$ cat config.mk
export PLATFORM = ihp-sg13g2
export DESIGN_NAME = wb_arb2_flat
export DESIGN_NICKNAME = d
export VERILOG_FILES = /design/src/rtl/wb_arb2_if.sv /design/src/rtl/wb_arb2.sv /design/src/flat_wrapper.sv
export SDC_FILE = /design/constraint.sdc
export NUM_CORES = 1
export LEC_CHECK = 0
export BUFFER_PORTS_ARGS = -buffer_cell sg13g2_buf_2
export CAP_MARGIN = 20
export CORE_MARGIN = 20
export CORE_UTILIZATION = 33
export CTS_CLUSTER_DIAMETER = 30
export CTS_CLUSTER_SIZE = 8
export DETAILED_ROUTE_END_ITERATION = 12
export PLACE_DENSITY = 0.86
export SETUP_SLACK_MARGIN = 0.2
export SYNTH_ARGS = -nofsm -noshare
export SYNTH_HDL_FRONTEND = slang
export SYNTH_SLANG_ARGS = --single-unit
$ cat constraint.sdc
create_clock -name clk -period 0.98 [get_ports clk]
set_clock_uncertainty 0.1 [all_clocks]
set_input_delay 0 -clock clk [delete_from_list [all_inputs] [get_ports clk]]
set_output_delay 0 -clock clk [all_outputs]
set_load 0.005 [all_outputs]
$ cat src/rtl/wb_arb2_if.sv
// Bus bundle for the two-master Wishbone arbiter: both master request/response
// buses plus the shared slave bus.
interface wb_arb2_if;
  logic [15:0] m0_adr_i, m1_adr_i;
  logic [15:0] m0_dat_i, m1_dat_i;
  logic [1:0]  m0_sel_i, m1_sel_i;
  logic        m0_we_i, m1_we_i;
  logic        m0_cyc_i, m1_cyc_i;
  logic        m0_stb_i, m1_stb_i;
  logic [15:0] m0_dat_o, m1_dat_o;
  logic        m0_ack_o, m1_ack_o;
  logic        m0_err_o, m1_err_o;
  logic [15:0] s_adr_o, s_dat_o;
  logic [1:0]  s_sel_o;
  logic        s_we_o, s_cyc_o, s_stb_o;
  logic [15:0] s_dat_i;
  logic        s_ack_i;

  // Arbiter side: it masters the shared slave bus.
  modport master (
    input  m0_adr_i, m0_dat_i, m0_sel_i, m0_we_i, m0_cyc_i, m0_stb_i,
    input  m1_adr_i, m1_dat_i, m1_sel_i, m1_we_i, m1_cyc_i, m1_stb_i,
    output m0_dat_o, m0_ack_o, m0_err_o, m1_dat_o, m1_ack_o, m1_err_o,
    output s_adr_o, s_dat_o, s_sel_o, s_we_o, s_cyc_o, s_stb_o,
    input  s_dat_i, s_ack_i
  );

  // Environment side: requesting masters and the decoded slave.
  modport slave (
    output m0_adr_i, m0_dat_i, m0_sel_i, m0_we_i, m0_cyc_i, m0_stb_i,
    output m1_adr_i, m1_dat_i, m1_sel_i, m1_we_i, m1_cyc_i, m1_stb_i,
    input  m0_dat_o, m0_ack_o, m0_err_o, m1_dat_o, m1_ack_o, m1_err_o,
    input  s_adr_o, s_dat_o, s_sel_o, s_we_o, s_cyc_o, s_stb_o,
    output s_dat_i, s_ack_i
  );
endinterface

$ cat src/rtl/wb_arb2.sv
// Two-master round-robin Wishbone arbiter with whole-cycle bus lock, a forced
// IDLE turnaround between owners, and an ack timeout that reports err.
module wb_arb2 #(
  parameter int unsigned TMO  = 15,
  parameter int unsigned TMOW = 4
) (
  input  logic       clk,
  input  logic       reset,
  wb_arb2_if.master  bus,
  output logic [1:0] gnt
);

  typedef enum logic [1:0] {StIdle = 2'b00, StOwn0 = 2'b01, StOwn1 = 2'b10} state_e;

  state_e            state_q, state_d;
  logic              last_q, last_d;
  logic [TMOW-1:0]   cnt_q, cnt_d;
  logic              tmo_hit;

  assign gnt = state_q;

  always_comb begin
    state_d = state_q;
    last_d  = last_q;
    unique case (state_q)
      StIdle: begin
        if (bus.m0_cyc_i && bus.m1_cyc_i) begin
          state_d = last_q ? StOwn0 : StOwn1;
        end else if (bus.m0_cyc_i) begin
          state_d = StOwn0;
        end else if (bus.m1_cyc_i) begin
          state_d = StOwn1;
        end
        if (state_d == StOwn0) last_d = 1'b0;
        if (state_d == StOwn1) last_d = 1'b1;
      end
      StOwn0:  if (!bus.m0_cyc_i) state_d = StIdle;
      StOwn1:  if (!bus.m1_cyc_i) state_d = StIdle;
      default: state_d = StIdle;
    endcase
  end

  always_comb begin
    bus.s_adr_o = '0;
    bus.s_dat_o = '0;
    bus.s_sel_o = '0;
    bus.s_we_o  = 1'b0;
    bus.s_cyc_o = 1'b0;
    bus.s_stb_o = 1'b0;
    unique case (state_q)
      StOwn0: begin
        bus.s_adr_o = bus.m0_adr_i;
        bus.s_dat_o = bus.m0_dat_i;
        bus.s_sel_o = bus.m0_sel_i;
        bus.s_we_o  = bus.m0_we_i;
        bus.s_cyc_o = bus.m0_cyc_i;
        bus.s_stb_o = bus.m0_stb_i;
      end
      StOwn1: begin
        bus.s_adr_o = bus.m1_adr_i;
        bus.s_dat_o = bus.m1_dat_i;
        bus.s_sel_o = bus.m1_sel_i;
        bus.s_we_o  = bus.m1_we_i;
        bus.s_cyc_o = bus.m1_cyc_i;
        bus.s_stb_o = bus.m1_stb_i;
      end
      default: ;
    endcase
  end

  // Err fires in the cycle the counter would reach TMO, so the TMO-th strobe
  // cycle without ack reports; a same-cycle ack suppresses it.
  assign tmo_hit = (state_q != StIdle) && bus.s_stb_o && !bus.s_ack_i &&
                   (cnt_q == TMOW'(TMO - 1));

  always_comb begin
    cnt_d = cnt_q + 1'b1;
    if (state_q == StIdle || bus.s_ack_i || !bus.s_stb_o || tmo_hit) cnt_d = '0;
  end

  assign bus.m0_ack_o = bus.s_ack_i & gnt[0] & bus.m0_stb_i;
  assign bus.m1_ack_o = bus.s_ack_i & gnt[1] & bus.m1_stb_i;
  assign bus.m0_dat_o = gnt[0] ? bus.s_dat_i : 16'h0000;
  assign bus.m1_dat_o = gnt[1] ? bus.s_dat_i : 16'h0000;
  assign bus.m0_err_o = tmo_hit & gnt[0];
  assign bus.m1_err_o = tmo_hit & gnt[1];

  always_ff @(posedge clk or negedge reset) begin
    if (!reset) begin
      state_q <= StIdle;
      last_q  <= 1'b1;
      cnt_q   <= '0;
    end else begin
      state_q <= state_d;
      last_q  <= last_d;
      cnt_q   <= cnt_d;
    end
  end

endmodule

$ cat src/flat_wrapper.sv
// flat-port wrapper written by rule: the top's interface ports become plain ports
module wb_arb2_flat 
#(
  parameter int unsigned TMO  = 15,
  parameter int unsigned TMOW = 4
)
  (clk, reset, gnt, bus_m0_adr_i, bus_m0_dat_i, bus_m0_sel_i, bus_m0_we_i, bus_m0_cyc_i, bus_m0_stb_i, bus_m1_adr_i, bus_m1_dat_i, bus_m1_sel_i, bus_m1_we_i, bus_m1_cyc_i, bus_m1_stb_i, bus_m0_dat_o, bus_m0_ack_o, bus_m0_err_o, bus_m1_dat_o, bus_m1_ack_o, bus_m1_err_o, bus_s_adr_o, bus_s_dat_o, bus_s_sel_o, bus_s_we_o, bus_s_cyc_o, bus_s_stb_o, bus_s_dat_i, bus_s_ack_i);
  wb_arb2_if bus_i ();
  input  logic clk;
  input  logic reset;
  output logic [1:0] gnt;
  input wire logic [$bits(bus_i.m0_adr_i)-1:0] bus_m0_adr_i;
  input wire logic [$bits(bus_i.m0_dat_i)-1:0] bus_m0_dat_i;
  input wire logic [$bits(bus_i.m0_sel_i)-1:0] bus_m0_sel_i;
  input wire logic [$bits(bus_i.m0_we_i)-1:0] bus_m0_we_i;
  input wire logic [$bits(bus_i.m0_cyc_i)-1:0] bus_m0_cyc_i;
  input wire logic [$bits(bus_i.m0_stb_i)-1:0] bus_m0_stb_i;
  input wire logic [$bits(bus_i.m1_adr_i)-1:0] bus_m1_adr_i;
  input wire logic [$bits(bus_i.m1_dat_i)-1:0] bus_m1_dat_i;
  input wire logic [$bits(bus_i.m1_sel_i)-1:0] bus_m1_sel_i;
  input wire logic [$bits(bus_i.m1_we_i)-1:0] bus_m1_we_i;
  input wire logic [$bits(bus_i.m1_cyc_i)-1:0] bus_m1_cyc_i;
  input wire logic [$bits(bus_i.m1_stb_i)-1:0] bus_m1_stb_i;
  output wire logic [$bits(bus_i.m0_dat_o)-1:0] bus_m0_dat_o;
  output wire logic [$bits(bus_i.m0_ack_o)-1:0] bus_m0_ack_o;
  output wire logic [$bits(bus_i.m0_err_o)-1:0] bus_m0_err_o;
  output wire logic [$bits(bus_i.m1_dat_o)-1:0] bus_m1_dat_o;
  output wire logic [$bits(bus_i.m1_ack_o)-1:0] bus_m1_ack_o;
  output wire logic [$bits(bus_i.m1_err_o)-1:0] bus_m1_err_o;
  output wire logic [$bits(bus_i.s_adr_o)-1:0] bus_s_adr_o;
  output wire logic [$bits(bus_i.s_dat_o)-1:0] bus_s_dat_o;
  output wire logic [$bits(bus_i.s_sel_o)-1:0] bus_s_sel_o;
  output wire logic [$bits(bus_i.s_we_o)-1:0] bus_s_we_o;
  output wire logic [$bits(bus_i.s_cyc_o)-1:0] bus_s_cyc_o;
  output wire logic [$bits(bus_i.s_stb_o)-1:0] bus_s_stb_o;
  input wire logic [$bits(bus_i.s_dat_i)-1:0] bus_s_dat_i;
  input wire logic [$bits(bus_i.s_ack_i)-1:0] bus_s_ack_i;
  assign bus_i.m0_adr_i = bus_m0_adr_i;
  assign bus_i.m0_dat_i = bus_m0_dat_i;
  assign bus_i.m0_sel_i = bus_m0_sel_i;
  assign bus_i.m0_we_i = bus_m0_we_i;
  assign bus_i.m0_cyc_i = bus_m0_cyc_i;
  assign bus_i.m0_stb_i = bus_m0_stb_i;
  assign bus_i.m1_adr_i = bus_m1_adr_i;
  assign bus_i.m1_dat_i = bus_m1_dat_i;
  assign bus_i.m1_sel_i = bus_m1_sel_i;
  assign bus_i.m1_we_i = bus_m1_we_i;
  assign bus_i.m1_cyc_i = bus_m1_cyc_i;
  assign bus_i.m1_stb_i = bus_m1_stb_i;
  assign bus_m0_dat_o = bus_i.m0_dat_o;
  assign bus_m0_ack_o = bus_i.m0_ack_o;
  assign bus_m0_err_o = bus_i.m0_err_o;
  assign bus_m1_dat_o = bus_i.m1_dat_o;
  assign bus_m1_ack_o = bus_i.m1_ack_o;
  assign bus_m1_err_o = bus_i.m1_err_o;
  assign bus_s_adr_o = bus_i.s_adr_o;
  assign bus_s_dat_o = bus_i.s_dat_o;
  assign bus_s_sel_o = bus_i.s_sel_o;
  assign bus_s_we_o = bus_i.s_we_o;
  assign bus_s_cyc_o = bus_i.s_cyc_o;
  assign bus_s_stb_o = bus_i.s_stb_o;
  assign bus_i.s_dat_i = bus_s_dat_i;
  assign bus_i.s_ack_i = bus_s_ack_i;
  wb_arb2 #(.TMO(TMO), .TMOW(TMOW)) u_core (.clk(clk), .reset(reset), .bus(bus_i), .gnt(gnt));
endmodule
After elaboration in Yosys (flattened, before gate mapping)
Cells that the tools add are included.

cells by class
  add/sub/neg operators = 1
  multiply operators = 0
  shift-type cells = 0
  div/mod/pow operators = 0
  multiplexer cells = 19
  bitwise operators = 6
  eq/ne operators = 7
  reduce and logical (&&, ||, !) cells = 14
  order comparisons = 0

operators with widths
  kind                 number
  $pmux 16 s2          2
  $mux 16              2
  $mux 2               7
  $and 1x1->1          6
  $pmux 1 s2           3
  $pmux 2 s3           1
  $add 4x1->4 const B  1
  $eq 2x1->1 const B   2
  $eq 2x2->1 const B   2
  $eq 4x4->1 const B   1
  $logic_and 1x1->1    4
  $mux 4               1
  $ne 2x2->1 const B   2
  $pmux 2 s2           1
  $reduce_and 2->1     2
  $reduce_bool 2->1    2
  $logic_or 1x1->1     3
  $logic_not 1->1      2
  $logic_not 2->1      1
  $mux 1               2

word-level totals
  word-level logic and storage cells = 50
  bits of input ports = 93
  memories kept = 0
  bits in read-only memories = 0
  memory bits (writable) = 0
  output and inout bits = 75
  latch bits = 0
  bits in registers = 7

Logic depth before layout (Yosys ltp)
Gate-level depths: netlist of the first run.

  depth after elaboration = 7
  mapped depth = 6
  gate-level depth less buffers = 3

Worst setup path before layout of the first run
OpenSTA, ideal clock, no wires.

  kind = register to register
  from = register u_core.state_q[0], in the netlist u_core.gnt[0]
  to = register u_core.cnt_q[0]
  library setup time = 0.126 ns
  data required time = 0.754 ns
  clock period less this slack = 0.859 ns
  path buffers = 1
  setup slack = 0.121 ns
  arrival = 0.634 ns
  stages on the path, launching flop included = 5
  cell sequence = dfrbpq_1 buf_8 nand3b_1 a21o_2 nor3_2

between the ends
  cells in the longest elaborated chain, start to end = 7
  elaborated cells on any way between the ends = 13
  those cells by class = eq/ne (2); mux (2); reduce/logical (9)

ends and longest elaborated chain
  item                                             line           RTL
  start, declared                                  wb_arb2.sv:15  state_e state_q, state_d;
  start signal, assigned                           wb_arb2.sv:90  state_q <= StIdle;
  start signal, assigned                           wb_arb2.sv:94  state_q <= state_d;
  $eq 2x2->1 / $eq 2x1->1 (equally long branches)  wb_arb2.sv:50  unique case (state_q)
  $pmux 1 s2                                       wb_arb2.sv:50
  $logic_and 1x1->1 (3 in a row)                   wb_arb2.sv:73  assign tmo_hit = (state_q != StIdle) && bus.s_stb_o && !bus.s_ack_i &&
  $logic_or 1x1->1 *                               wb_arb2.sv:78  if (state_q == StIdle || bus.s_ack_i || !bus.s_stb_o || tmo_hit) cnt_d = '0;
  $mux 4 *                                         wb_arb2.sv:78
  via u_core.cnt_d[0]                              wb_arb2.sv:17  logic [TMOW-1:0] cnt_q, cnt_d;
  end signal, assigned                             wb_arb2.sv:96  cnt_q <= cnt_d;
  end, declared                                    wb_arb2.sv:17

The timed path passes the listed nets; every way through them passes the cells marked *.
A chain may end at the register's enable or synchronous reset.

Worst setup path after layout of the first run
  from = register u_core.state_q[1], in the netlist u_core.gnt[1]
  to = output port bus_s_adr_o[7]

between the ends
  cells in the longest elaborated chain, start to end = 2
  elaborated cells on any way between the ends = 3
  those cells by class = eq/ne (2); mux (1)

ends and longest elaborated chain
  item                                             line                RTL
  $eq 2x2->1 / $eq 2x1->1 (equally long branches)  wb_arb2.sv:50
  $pmux 16 s2 *                                    wb_arb2.sv:50
  end, declared                                    flat_wrapper.sv:30  output wire logic [$bits(bus_i.s_adr_o)-1:0] bus_s_adr_o;

Every way passes the cells marked *; elsewhere a longest branch is shown, timed or not.

==> impl_metrics.json, run 1 <==
{
  "grtUsagemetal4": 0,
  "antenna_found_initial": 0,
  "worstSetupPathType": "reg -> out",
  "row_count": 18,
  "setup_slack_ns": -0.0668,
  "synth_area_sq_um": 1830,
  "finalNonFillerCells": 357,
  "clk_pin_slew_ns": 0.04,
  "syn_inst": 160,
  "grt_max_degree": 9,
  "synth.distinct_cells": 22,
  "relSlewSlack": 0.928,
  "fill_cells": 219,
  "vias": 1832,
  "die_w_um": 114,
  "io_buffers": 167,
  "drtAntennaViolNets": 0,
  "die_y_um": 114,
  "timing.final.crit_share": 1.07,
  "totalWireLength_mm": 10.0,
  "power_switching_mw": 0.697,
  "combPwrFrac": 0.702,
  "cts_made_buffers": 3,
  "yosys_warnings": 1,
  "p_leak_nw": 112,
  "final_common_cell": "buf_2",
  "synth_nets": 253,
  "maxCapViolations": 0,
  "dp_cells": 332,
  "seq_power_share": 0.213,
  "fin_nets": 451,
  "start_kind": "register",
  "final-hold-violation-count": 0,
  "die-area_sq_um": 13100,
  "area_growth_pct": 119,
  "start_util": 0.363,
  "grt_usage": 0.0916,
  "mostFrequentLayoutCells": "174 x buf_2, 39 x inv_1, 37 x a22oi_1",
  "ys_ff_latch": 7,
  "max-vdd-ir-drop_mv": 6.83,
  "cts_tree": "done",
  "gp_congestion": 0.614,
  "tns_ns": -1.66,
  "violations": "negative setup slack",
  "overflow": 0,
  "wl_per_cell_um": 28.1,
  "drive_gt1_frac": 0.594,
  "dp_hpwl_mm": 8.02,
  "hold_slack_ns": 0.0309,
  "drtPass1Iterations": 4,
  "cts_buffer_depth": 2,
  "n_antenna_cell": 0,
  "drv_fanout": 0,
  "grt_pass1_wl_mm": 12.7,
  "drc_errors": 0,
  "ys_seq_area_frac": 0.188,
  "ioPinCount": 168,
  "root_buffer": "buf_4",
  "clk_latency_ns": 0.16,
  "grt_use_metal2": 0.239,
  "h-tree-depth": 1,
  "endpoint_kind": "primary output",
  "syn_area_per_cell_sq_um": 11.4,
  "core_sq_um": 5030,
  "p_clk_frac": 0.085,
  "grt_pass1_vias": 1612,
  "slew_viol_final": 0,
  "cp.required_ns": 0.88,
  "tap_cells": 0,
  "internal_power_mw": 1.49,
  "status": "finished with violations",
  "hold_path_class": "in -> reg",
  "use_metal3": 0.139,
  "first_iter_violations": 73,
  "power_density_nw_per_um2": 546,
  "swShare": 0.319,
  "via_per_inst": 5.13,
  "clkSinkCount": 7,
  "cp_max_fo": 7,
  "top_usage_layer": "Metal2",
  "rsz0062_at_grt": "yes",
  "setup_viol_count_final": 47,
  "max_freq_mhz": 955,
  "worstMarginPinSlew_ns": 0.180,
  "design_area_sq_um": 4000,
  "placed_area_sq_um": 3280,
  "arrival_ns": 0.95,
  "timing.final.crit_period_ns": 1.05
}
==> flip-flops by register name, summed over array words and instances (netlist names) <==
signal	cells
u_core.gnt	2
u_core.cnt_q	4
u_core.last_q	1
==> routing by layer <==
layer / wire, um / up-vias
Metal3: 4540 / 59
Metal4: 358 / 0
Metal5: 0 / -
Metal1: - / 931
Metal2: 5120 / 842
==> kinds of logic after synthesis <==
family	after synthesis	share of synthesized area
AOI/OAI and AO/OA	45	0.265
buffers and inverters	52	0.246
DFF	7	0.188
and+or+nand+nor	56	0.301
==> what timing repair did <==
action | in CTS | in global routing
endpoints found under the setup margin | 78 | 81
setup buffers | 14 | 5
hold endpoints to repair | 8 | 0
gates resized for setup | 34 | 22
pin swaps | 15 | 22
hold buffers | 2 | 0
==> synthesized netlist by cell type <==
| cell | instances | area, sq um |
|---|---|---|
| nor2b_2 | 1 | 12.7 |
| nor3_2 | 3 | 49.0 |
| nor3_1 | 1 | 9.07 |
| a21o_2 | 1 | 14.5 |
| and2_1 | 32 | 290 |
| nand3b_1 | 2 | 25.4 |
| nand2b_1 | 2 | 18.1 |
| a21o_1 | 1 | 12.7 |
| a22oi_1 | 37 | 401 |
| nor2_1 | 3 | 21.8 |
| nand4_1 | 3 | 32.7 |
| buf_1 | 4 | 29.0 |
| a21oi_1 | 5 | 45.4 |
| o21ai_1 | 1 | 9.07 |
| nand2_1 | 1 | 7.26 |
| buf_8 | 8 | 189 |
| buf_2 | 1 | 9.07 |
| nor2b_1 | 5 | 45.4 |
| and3_1 | 3 | 38.1 |
| inv_1 | 38 | 207 |
| buf_4 | 1 | 14.5 |
| dfrbpq_1 | 7 | 343 |
==> critical path: stages (launching register included) <==
cell and delay [ns]:
dfrbpq_2 0.22, nor2b_2 0.15, buf_2 0.13, buf_8 0.09, a22oi_1 0.07, inv_1 0.05, buf_2 0.08
==> power groups by stage <==
stage | sequential (mW) | clock (mW) | combinational, mW
2_1_floorplan | 0.463 | 0 | 0.553
3_3_place_gp | 0.465 | 0 | 1.03
3_5_place_dp | 0.467 | 0 | 1.05
4_1_cts | 0.465 | 0.187 | 1.33
5_1_grt | 0.469 | 0.201 | 1.63
6_report | 0.466 | 0.186 | 1.53
==> worst paths after layout <==
check / from / to / slack [ns] / cells after the start
worst max-delay path: u_core.gnt[1] / bus_s_adr_o[7] / -0.07 / 6
worst min-delay path: bus_s_ack_i / u_core.cnt_q[2] / 0.03 / 4
worst max register to register: u_core.gnt[1] / u_core.last_q / -0.04 / 8
worst min register to register: u_core.last_q / u_core.gnt[1] / 0.25 / 2
max in group asynchronous: reset / u_core.cnt_q[0] / 0.42 / 2
min in group asynchronous: reset / u_core.gnt[0] / 0.34 / 2
==> through the flow <==
| stage | setup WS [ns] | utilization | power (mW) |
|---|---|---|---|
| 6_report | -0.0668 | 0.795 | 2.19 |
| 5_1_grt | -0.129 | 0.795 | 2.30 |
| 4_1_cts | -0.0395 | 0.750 | 1.99 |
| 3_5_place_dp | 0.0603 | 0.653 | 1.51 |
| 3_3_place_gp | 0.0842 | 0.653 | 1.49 |
| 2_1_floorplan | 0.141 | - | 1.02 |
==> final cells by class <==
| type | instances | area [sq um] | share of cell area |
|---|---|---|---|
| Timing Repair Buffer | 207 | 2340 | 0.585 |
| Multi-Input combinational cell | 101 | 1060 | 0.265 |
| Sequential cell | 7 | 347 | 0.0866 |
| Inverter | 38 | 207 | 0.0517 |
| Clock buffer | 3 | 43.5 | 0.0109 |
| Clock inverter | 1 | 5.44 | 0.00136 |
Note: power is estimated with default switching activity, not from simulation.
==> inputs of run 2 (changes only) <==
--- a/config.mk
+++ b/config.mk
@@ -5,14 +5,15 @@
 export SDC_FILE = /design/constraint.sdc
 export NUM_CORES = 1
 export LEC_CHECK = 0
-export BUFFER_PORTS_ARGS = -buffer_cell sg13g2_buf_2
 export CAP_MARGIN = 20
 export CORE_MARGIN = 20
-export CORE_UTILIZATION = 33
+export CORE_UTILIZATION = 39
 export CTS_CLUSTER_DIAMETER = 30
 export CTS_CLUSTER_SIZE = 8
 export DETAILED_ROUTE_END_ITERATION = 12
-export PLACE_DENSITY = 0.86
+export DONT_BUFFER_PORTS = 1
+export PLACE_DENSITY = 0.57
+export REMOVE_ABC_BUFFERS = 1
 export SETUP_SLACK_MARGIN = 0.2
 export SYNTH_ARGS = -nofsm -noshare
 export SYNTH_HDL_FRONTEND = slang
==> impl_metrics.json, run 2 (synthesis results as in run 1) <==
{
  "status": "finished with violations",
  "violations": "negative hold slack, negative setup slack",
  "final-hold-violation-count": 2,
  "multi_input_area_sq_um": 1050,
  "drtPass1Iterations": 5,
  "cts_buffer_depth": 2,
  "rsz0062_at_grt": "yes",
  "hold_path_class": "in -> out",
  "final_common_cell": "dlygate4sd3_1",
  "totalWireLength_mm": 11.3,
  "tap_cells": 0,
  "seq_area_sq_um": 347,
  "r2r_end": "u_core.cnt_q[0]",
  "h-tree-depth": 1,
  "endpoint_kind": "register",
  "slowest_stage": "dfrbpq_2",
  "overflow": 0,
  "drive_gt1_frac": 0.162,
  "cp.required_ns": 0.91,
  "power_density_nw_per_um2": 539,
  "die_w_um": 108,
  "grt_pass1_vias": 1534,
  "grt_pass1_wl_mm": 14.2,
  "gp_congestion": 0.721,
  "rr_startpoint": "u_core.gnt[1]",
  "final_util": 0.815,
  "p_leak_nw": 105,
  "max-vdd-ir-drop_mv": 2.57,
  "drv_fanout": 0,
  "wl_per_cell_um": 43.6,
  "dp_hpwl_mm": 6.17,
  "row_count": 17,
  "wl_metal3_mm": 4.50,
  "n_antenna_cell": 0,
  "p_clk_frac": 0.070,
  "io_buffers": 0,
  "worstSetupPathType": "reg -> reg",
  "core_sq_um": 4380,
  "start_kind": "register",
  "wl_metal4_mm": 1.68,
  "swShare": 0.346,
  "cts_made_buffers": 3,
  "cts_tree": "done",
  "mostFrequentLayoutCells": "72 x dlygate4sd3_1, 39 x inv_1, 37 x a22oi_1",
  "die_y_um": 108,
  "clk_pin_slew_ns": 0.06,
  "r2r_cells": 5,
  "start_util": 0.417,
  "setup_viol_count_final": 42,
  "critPathLaunch": "u_core.gnt[1]",
  "cp_slowest_stage_delay_ns": 0.22,
  "hold_slack_ns": -0.00207,
  "cp_max_fo": 8,
  "clk_latency_ns": 0.15,
  "slew_viol_final": 0,
  "area_growth_pct": 95.5,
  "wl_metal2_mm": 5.11,
  "r2r_slack_ns": -0.13,
  "worst-path-buf-inv": 2,
  "tns_ns": -2.15,
  "relSlewSlack": 0.921,
  "drc_errors": 0,
  "fin_nets": 354,
  "die-area_sq_um": 11800,
  "path_depth": 5,
  "min_from": "bus_m0_adr_i[11]",
  "maxCapViolations": 0,
  "arrival_ns": 1.04,
  "max_freq_mhz": 902,
  "seq_power_share": 0.244,
  "drtAntennaViolNets": 0,
  "fill_cells": 144,
  "clkSinkCount": 7,
  "largest_reg_flops": 4,
  "combPwrFrac": 0.686,
  "via_per_inst": 6.92,
  "worstPathCellList": "buf_2 > nand3b_1 > a21o_2 > buf_4 > nor3_2",
  "internal_power_mw": 1.26,
  "worstMarginPinSlew_ns": 0.199,
  "timing.final.crit_period_ns": 1.11,
  "largest_register": "u_core.cnt_q",
  "first_iter_violations": 190,
  "root_buffer": "buf_2",
  "crit_family": "simple AND/OR/NAND/NOR gates",
  "ioPinCount": 168,
  "vias": 1800,
  "endpoint": "u_core.cnt_q[0]",
  "grt_max_degree": 9,
  "grt_usage": 0.115,
  "power_switching_mw": 0.665,
  "setup_slack_ns": -0.128,
  "antenna_found_initial": 0,
  "timing.final.crit_share": 1.13
}
run 2: timing repair:
item,in CTS,in global routing
endpoints found under the setup margin,57,68
resized for setup,27,18
hold endpoints to repair,82,0
pin swaps,9,27
setup buffers,10,8
hold buffers,72,0
run 2: layer usage:
metal | vias up | share of wire | global-route usage
Metal1 | 740 | - | -
Metal2 | 859 | 0.45 | 0.314
Metal3 | 191 | 0.40 | 0.152
Metal4 | 10 | 0.15 | 0.0170
Metal5 | - | 0.0053 | 0
run 2: per-stage QoR:
stage          total power [mW]  hold slack (ns)  setup slack, ns  instance area [sq um]  instances
6_report                   1.92         -0.00207           -0.128                   3570        260
5_1_grt                    2.00          0.00943           -0.155                   3570        260
4_1_cts                    1.69         -0.00106          -0.0342                   3390        252
3_5_place_dp               1.16          -0.0323          -0.0284                   1860        166
3_3_place_gp               1.15          -0.0300           0.0100                   1860        166
2_1_floorplan             0.866          -0.0417           -0.550                   1580        146
run 2: area by class of cell:
| type | count | area share |
|---|---|---|
| timing repair buffer | 110 | 0.542 |
| clock inverter | 1 | 0.00153 |
| inverter | 38 | 0.0580 |
| clock buffer | 3 | 0.00763 |
| sequential | 7 | 0.0971 |
| multi-input combinational | 101 | 0.293 |
run 2: power by group through the flow:
stage,combinational [mW],sequential [mW],clock [mW]
after floorplan,0.374,0.491,0
after global placement,0.685,0.462,0
after detailed placement,0.699,0.463,0
after CTS,1.10,0.462,0.129
after global routing,1.38,0.470,0.146
final,1.32,0.469,0.134
run 2: worst min path at each step:
stage                           end  cells after the start  slack [ns]
floorplan           bus_m1_dat_o[0]                      1       -0.04
global route         bus_s_dat_o[1]                      2       0.009
detailed placement  bus_m1_dat_o[6]                      1       -0.03
CTS                 bus_s_adr_o[10]                      2      -0.001
global placement    bus_m1_dat_o[0]                      1       -0.03
finish              bus_s_adr_o[11]                      2      -0.002
run 2: worst register-to-register path, stage delays in order, from the launching register on:
cell and delay [ns]:
dfrbpq_2 0.22, buf_2 0.13, nand3b_1 0.16, a21o_2 0.21, buf_4 0.10, nor3_2 0.08
==> inputs of run 3 (changes only) <==
--- a/config.mk
+++ b/config.mk
@@ -6,13 +6,14 @@
 export NUM_CORES = 1
 export LEC_CHECK = 0
 export CAP_MARGIN = 20
-export CORE_MARGIN = 20
-export CORE_UTILIZATION = 39
+export CORE_AREA = 20 20 83 86
 export CTS_CLUSTER_DIAMETER = 30
 export CTS_CLUSTER_SIZE = 8
 export DETAILED_ROUTE_END_ITERATION = 12
+export DIE_AREA = 0 0 103 106
 export DONT_BUFFER_PORTS = 1
-export PLACE_DENSITY = 0.57
+export GPL_TIMING_DRIVEN = 1
+export PLACE_DENSITY = 0.65
 export REMOVE_ABC_BUFFERS = 1
 export SETUP_SLACK_MARGIN = 0.2
 export SYNTH_ARGS = -nofsm -noshare
==> impl_metrics.json, run 3 (synthesis results as in run 1) <==
{
  "totalWireLength_mm": 13.6,
  "drv_fanout": 0,
  "cp_max_fo": 7,
  "clk_latency_ns": 0.17,
  "rsz0062_at_grt": "yes",
  "drtAntennaViolNets": 0,
  "die_y_um": 106,
  "grt_pass1_vias": 1665,
  "start_util": 0.484,
  "cts_made_buffers": 3,
  "crit_family": "buffers and inverters",
  "n_antenna_cell": 0,
  "vias": 2017,
  "die-area_sq_um": 10900,
  "h-tree-depth": 1,
  "dp_hpwl_mm": 6.66,
  "io_buffers": 0,
  "root_buffer": "buf_2",
  "setup_slack_ns": -0.177,
  "slew_viol_final": 0,
  "cts_tree": "done",
  "relSlewSlack": 0.917,
  "mostFrequentLayoutCells": "65 x dlygate4sd3_1, 37 x a22oi_1, 29 x inv_1",
  "first_iter_violations": 298,
  "drc_errors": 0,
  "via_per_inst": 7.70,
  "clkSinkCount": 7,
  "power_switching_mw": 0.807,
  "gp_congestion": 0.682,
  "final_util": 0.963,
  "p_leak_nw": 74.5,
  "hold_slack_ns": 0.00245,
  "core_sq_um": 3770,
  "drtPass1Iterations": 4,
  "area_growth_pct": 99.2,
  "cp_slowest_stage_delay_ns": 0.22,
  "wl_per_cell_um": 51.8,
  "antenna_found_initial": 0,
  "worst-path-buf-inv": 5,
  "grt_max_degree": 9,
  "fin_nets": 356,
  "largest_register": "u_core.cnt_q",
  "p_clk_frac": 0.073,
  "grt_usage": 0.147,
  "violations": "negative setup slack",
  "timing.final.crit_period_ns": 1.16,
  "max-vdd-ir-drop_mv": 4.11,
  "ioPinCount": 168,
  "slowest_stage": "dfrbpq_2",
  "start_kind": "register",
  "hold_path_class": "in -> out",
  "timing.final.crit_share": 1.18,
  "row_count": 16,
  "maxCapViolations": 0,
  "overflow": 0,
  "cts_buffer_depth": 2,
  "worstSetupPathType": "reg -> out",
  "worstMarginPinSlew_ns": 0.209,
  "internal_power_mw": 1.31,
  "die_w_um": 103,
  "endpoint_kind": "primary output",
  "setup_viol_count_final": 49,
  "combPwrFrac": 0.705,
  "largest_reg_flops": 4,
  "seq_power_share": 0.223,
  "worstPathCellList": "buf_1 > nor2b_2 > buf_8 > buf_1 > buf_8 > a22oi_1 > inv_1",
  "arrival_ns": 1.06,
  "clk_pin_slew_ns": 0.07,
  "final-hold-violation-count": 0,
  "final_common_cell": "dlygate4sd3_1",
  "status": "finished with violations",
  "drive_gt1_frac": 0.256,
  "swShare": 0.382,
  "grt_pass1_wl_mm": 16.1,
  "power_density_nw_per_um2": 581,
  "max_freq_mhz": 864,
  "tap_cells": 0,
  "cp.required_ns": 0.88
}
run 3: changes by cell type in the layout (fill, tap and decap cells not counted), moves of 2 or more:
cell           delta
inv_1            -10
a21oi_2           +2
a21oi_1           -2
and2_2           +10
buf_8             +4
buf_1             +8
and2_1           -10
dlygate4sd3_1     -7
buf_2             -3
inv_2            +10
run 3: timing repair:
action	CTS	global route
hold endpoints to repair	77	0
pin swaps	25	20
setup buffers	12	10
endpoints found under the setup margin	67	75
gates resized for setup	28	39
hold buffers	65	0
run 3: worst paths after layout:
check	startpoint	end	slack (ns)	depth (start not counted)
min in group asynchronous	reset	u_core.gnt[0]	0.36	1
worst max register to register	u_core.gnt[0]	u_core.cnt_q[0]	-0.14	6
max in group asynchronous	reset	u_core.cnt_q[0]	0.38	1
worst max-delay path	u_core.gnt[1]	bus_s_adr_o[12]	-0.18	7
worst min-delay path	bus_m1_adr_i[7]	bus_s_adr_o[7]	0.002	2
worst min register to register	u_core.last_q	u_core.last_q	0.31	2
run 3: routing by layer:
| metal | up-vias | share of wire | wire, um | global-route usage |
|---|---|---|---|---|
| Metal1 | 737 | - | - | - |
| Metal2 | 996 | 0.47 | 6390 | 0.417 |
| Metal3 | 271 | 0.35 | 4690 | 0.169 |
| Metal4 | 13 | 0.18 | 2450 | 0.0478 |
| Metal5 | - | 0.0038 | 52 | 0 |
run 3: area by class of cell:
class                      count  area (sq um)
sequential                     7           347
clock buffer                   3          27.2
inverter                      38           225
multi-input combinational    101          1090
timing repair buffer         112          1950
fill                          47           138
clock inverter                 1          5.44
run 3: power groups by stage:
| stage | clock network (mW) | logic [mW] | registers (mW) |
|---|---|---|---|
| after floorplan | 0 | 0.374 | 0.491 |
| after global placement | 0 | 0.759 | 0.466 |
| after detailed placement | 0 | 0.787 | 0.468 |
| after CTS | 0.130 | 1.16 | 0.464 |
| after global routing | 0.161 | 1.54 | 0.471 |
| final | 0.154 | 1.49 | 0.470 |
run 3: worst reg2reg max path: stages, from the launching register on:
cell and delay (ns):
dfrbpq_2 0.23, buf_8 0.09, nand3b_1 0.13, a21o_2 0.19
buf_4 0.08, buf_8 0.07, nor3_2 0.08
run 3: metrics by stage:
stage | setup TNS (ns) | std cells | power (mW) | setup WS [ns] | cell area, sq um
floorplan | -18.27 | 146 | 0.866 | -0.550 | 1580
global placement | 0 | 170 | 1.23 | 0.00608 | 1980
finish | -5.50 | 262 | 2.11 | -0.177 | 3640
CTS | -0.204 | 252 | 1.76 | -0.0284 | 3390
detailed placement | -0.272 | 171 | 1.25 | -0.0406 | 1990
global route | -6.96 | 262 | 2.17 | -0.259 | 3640
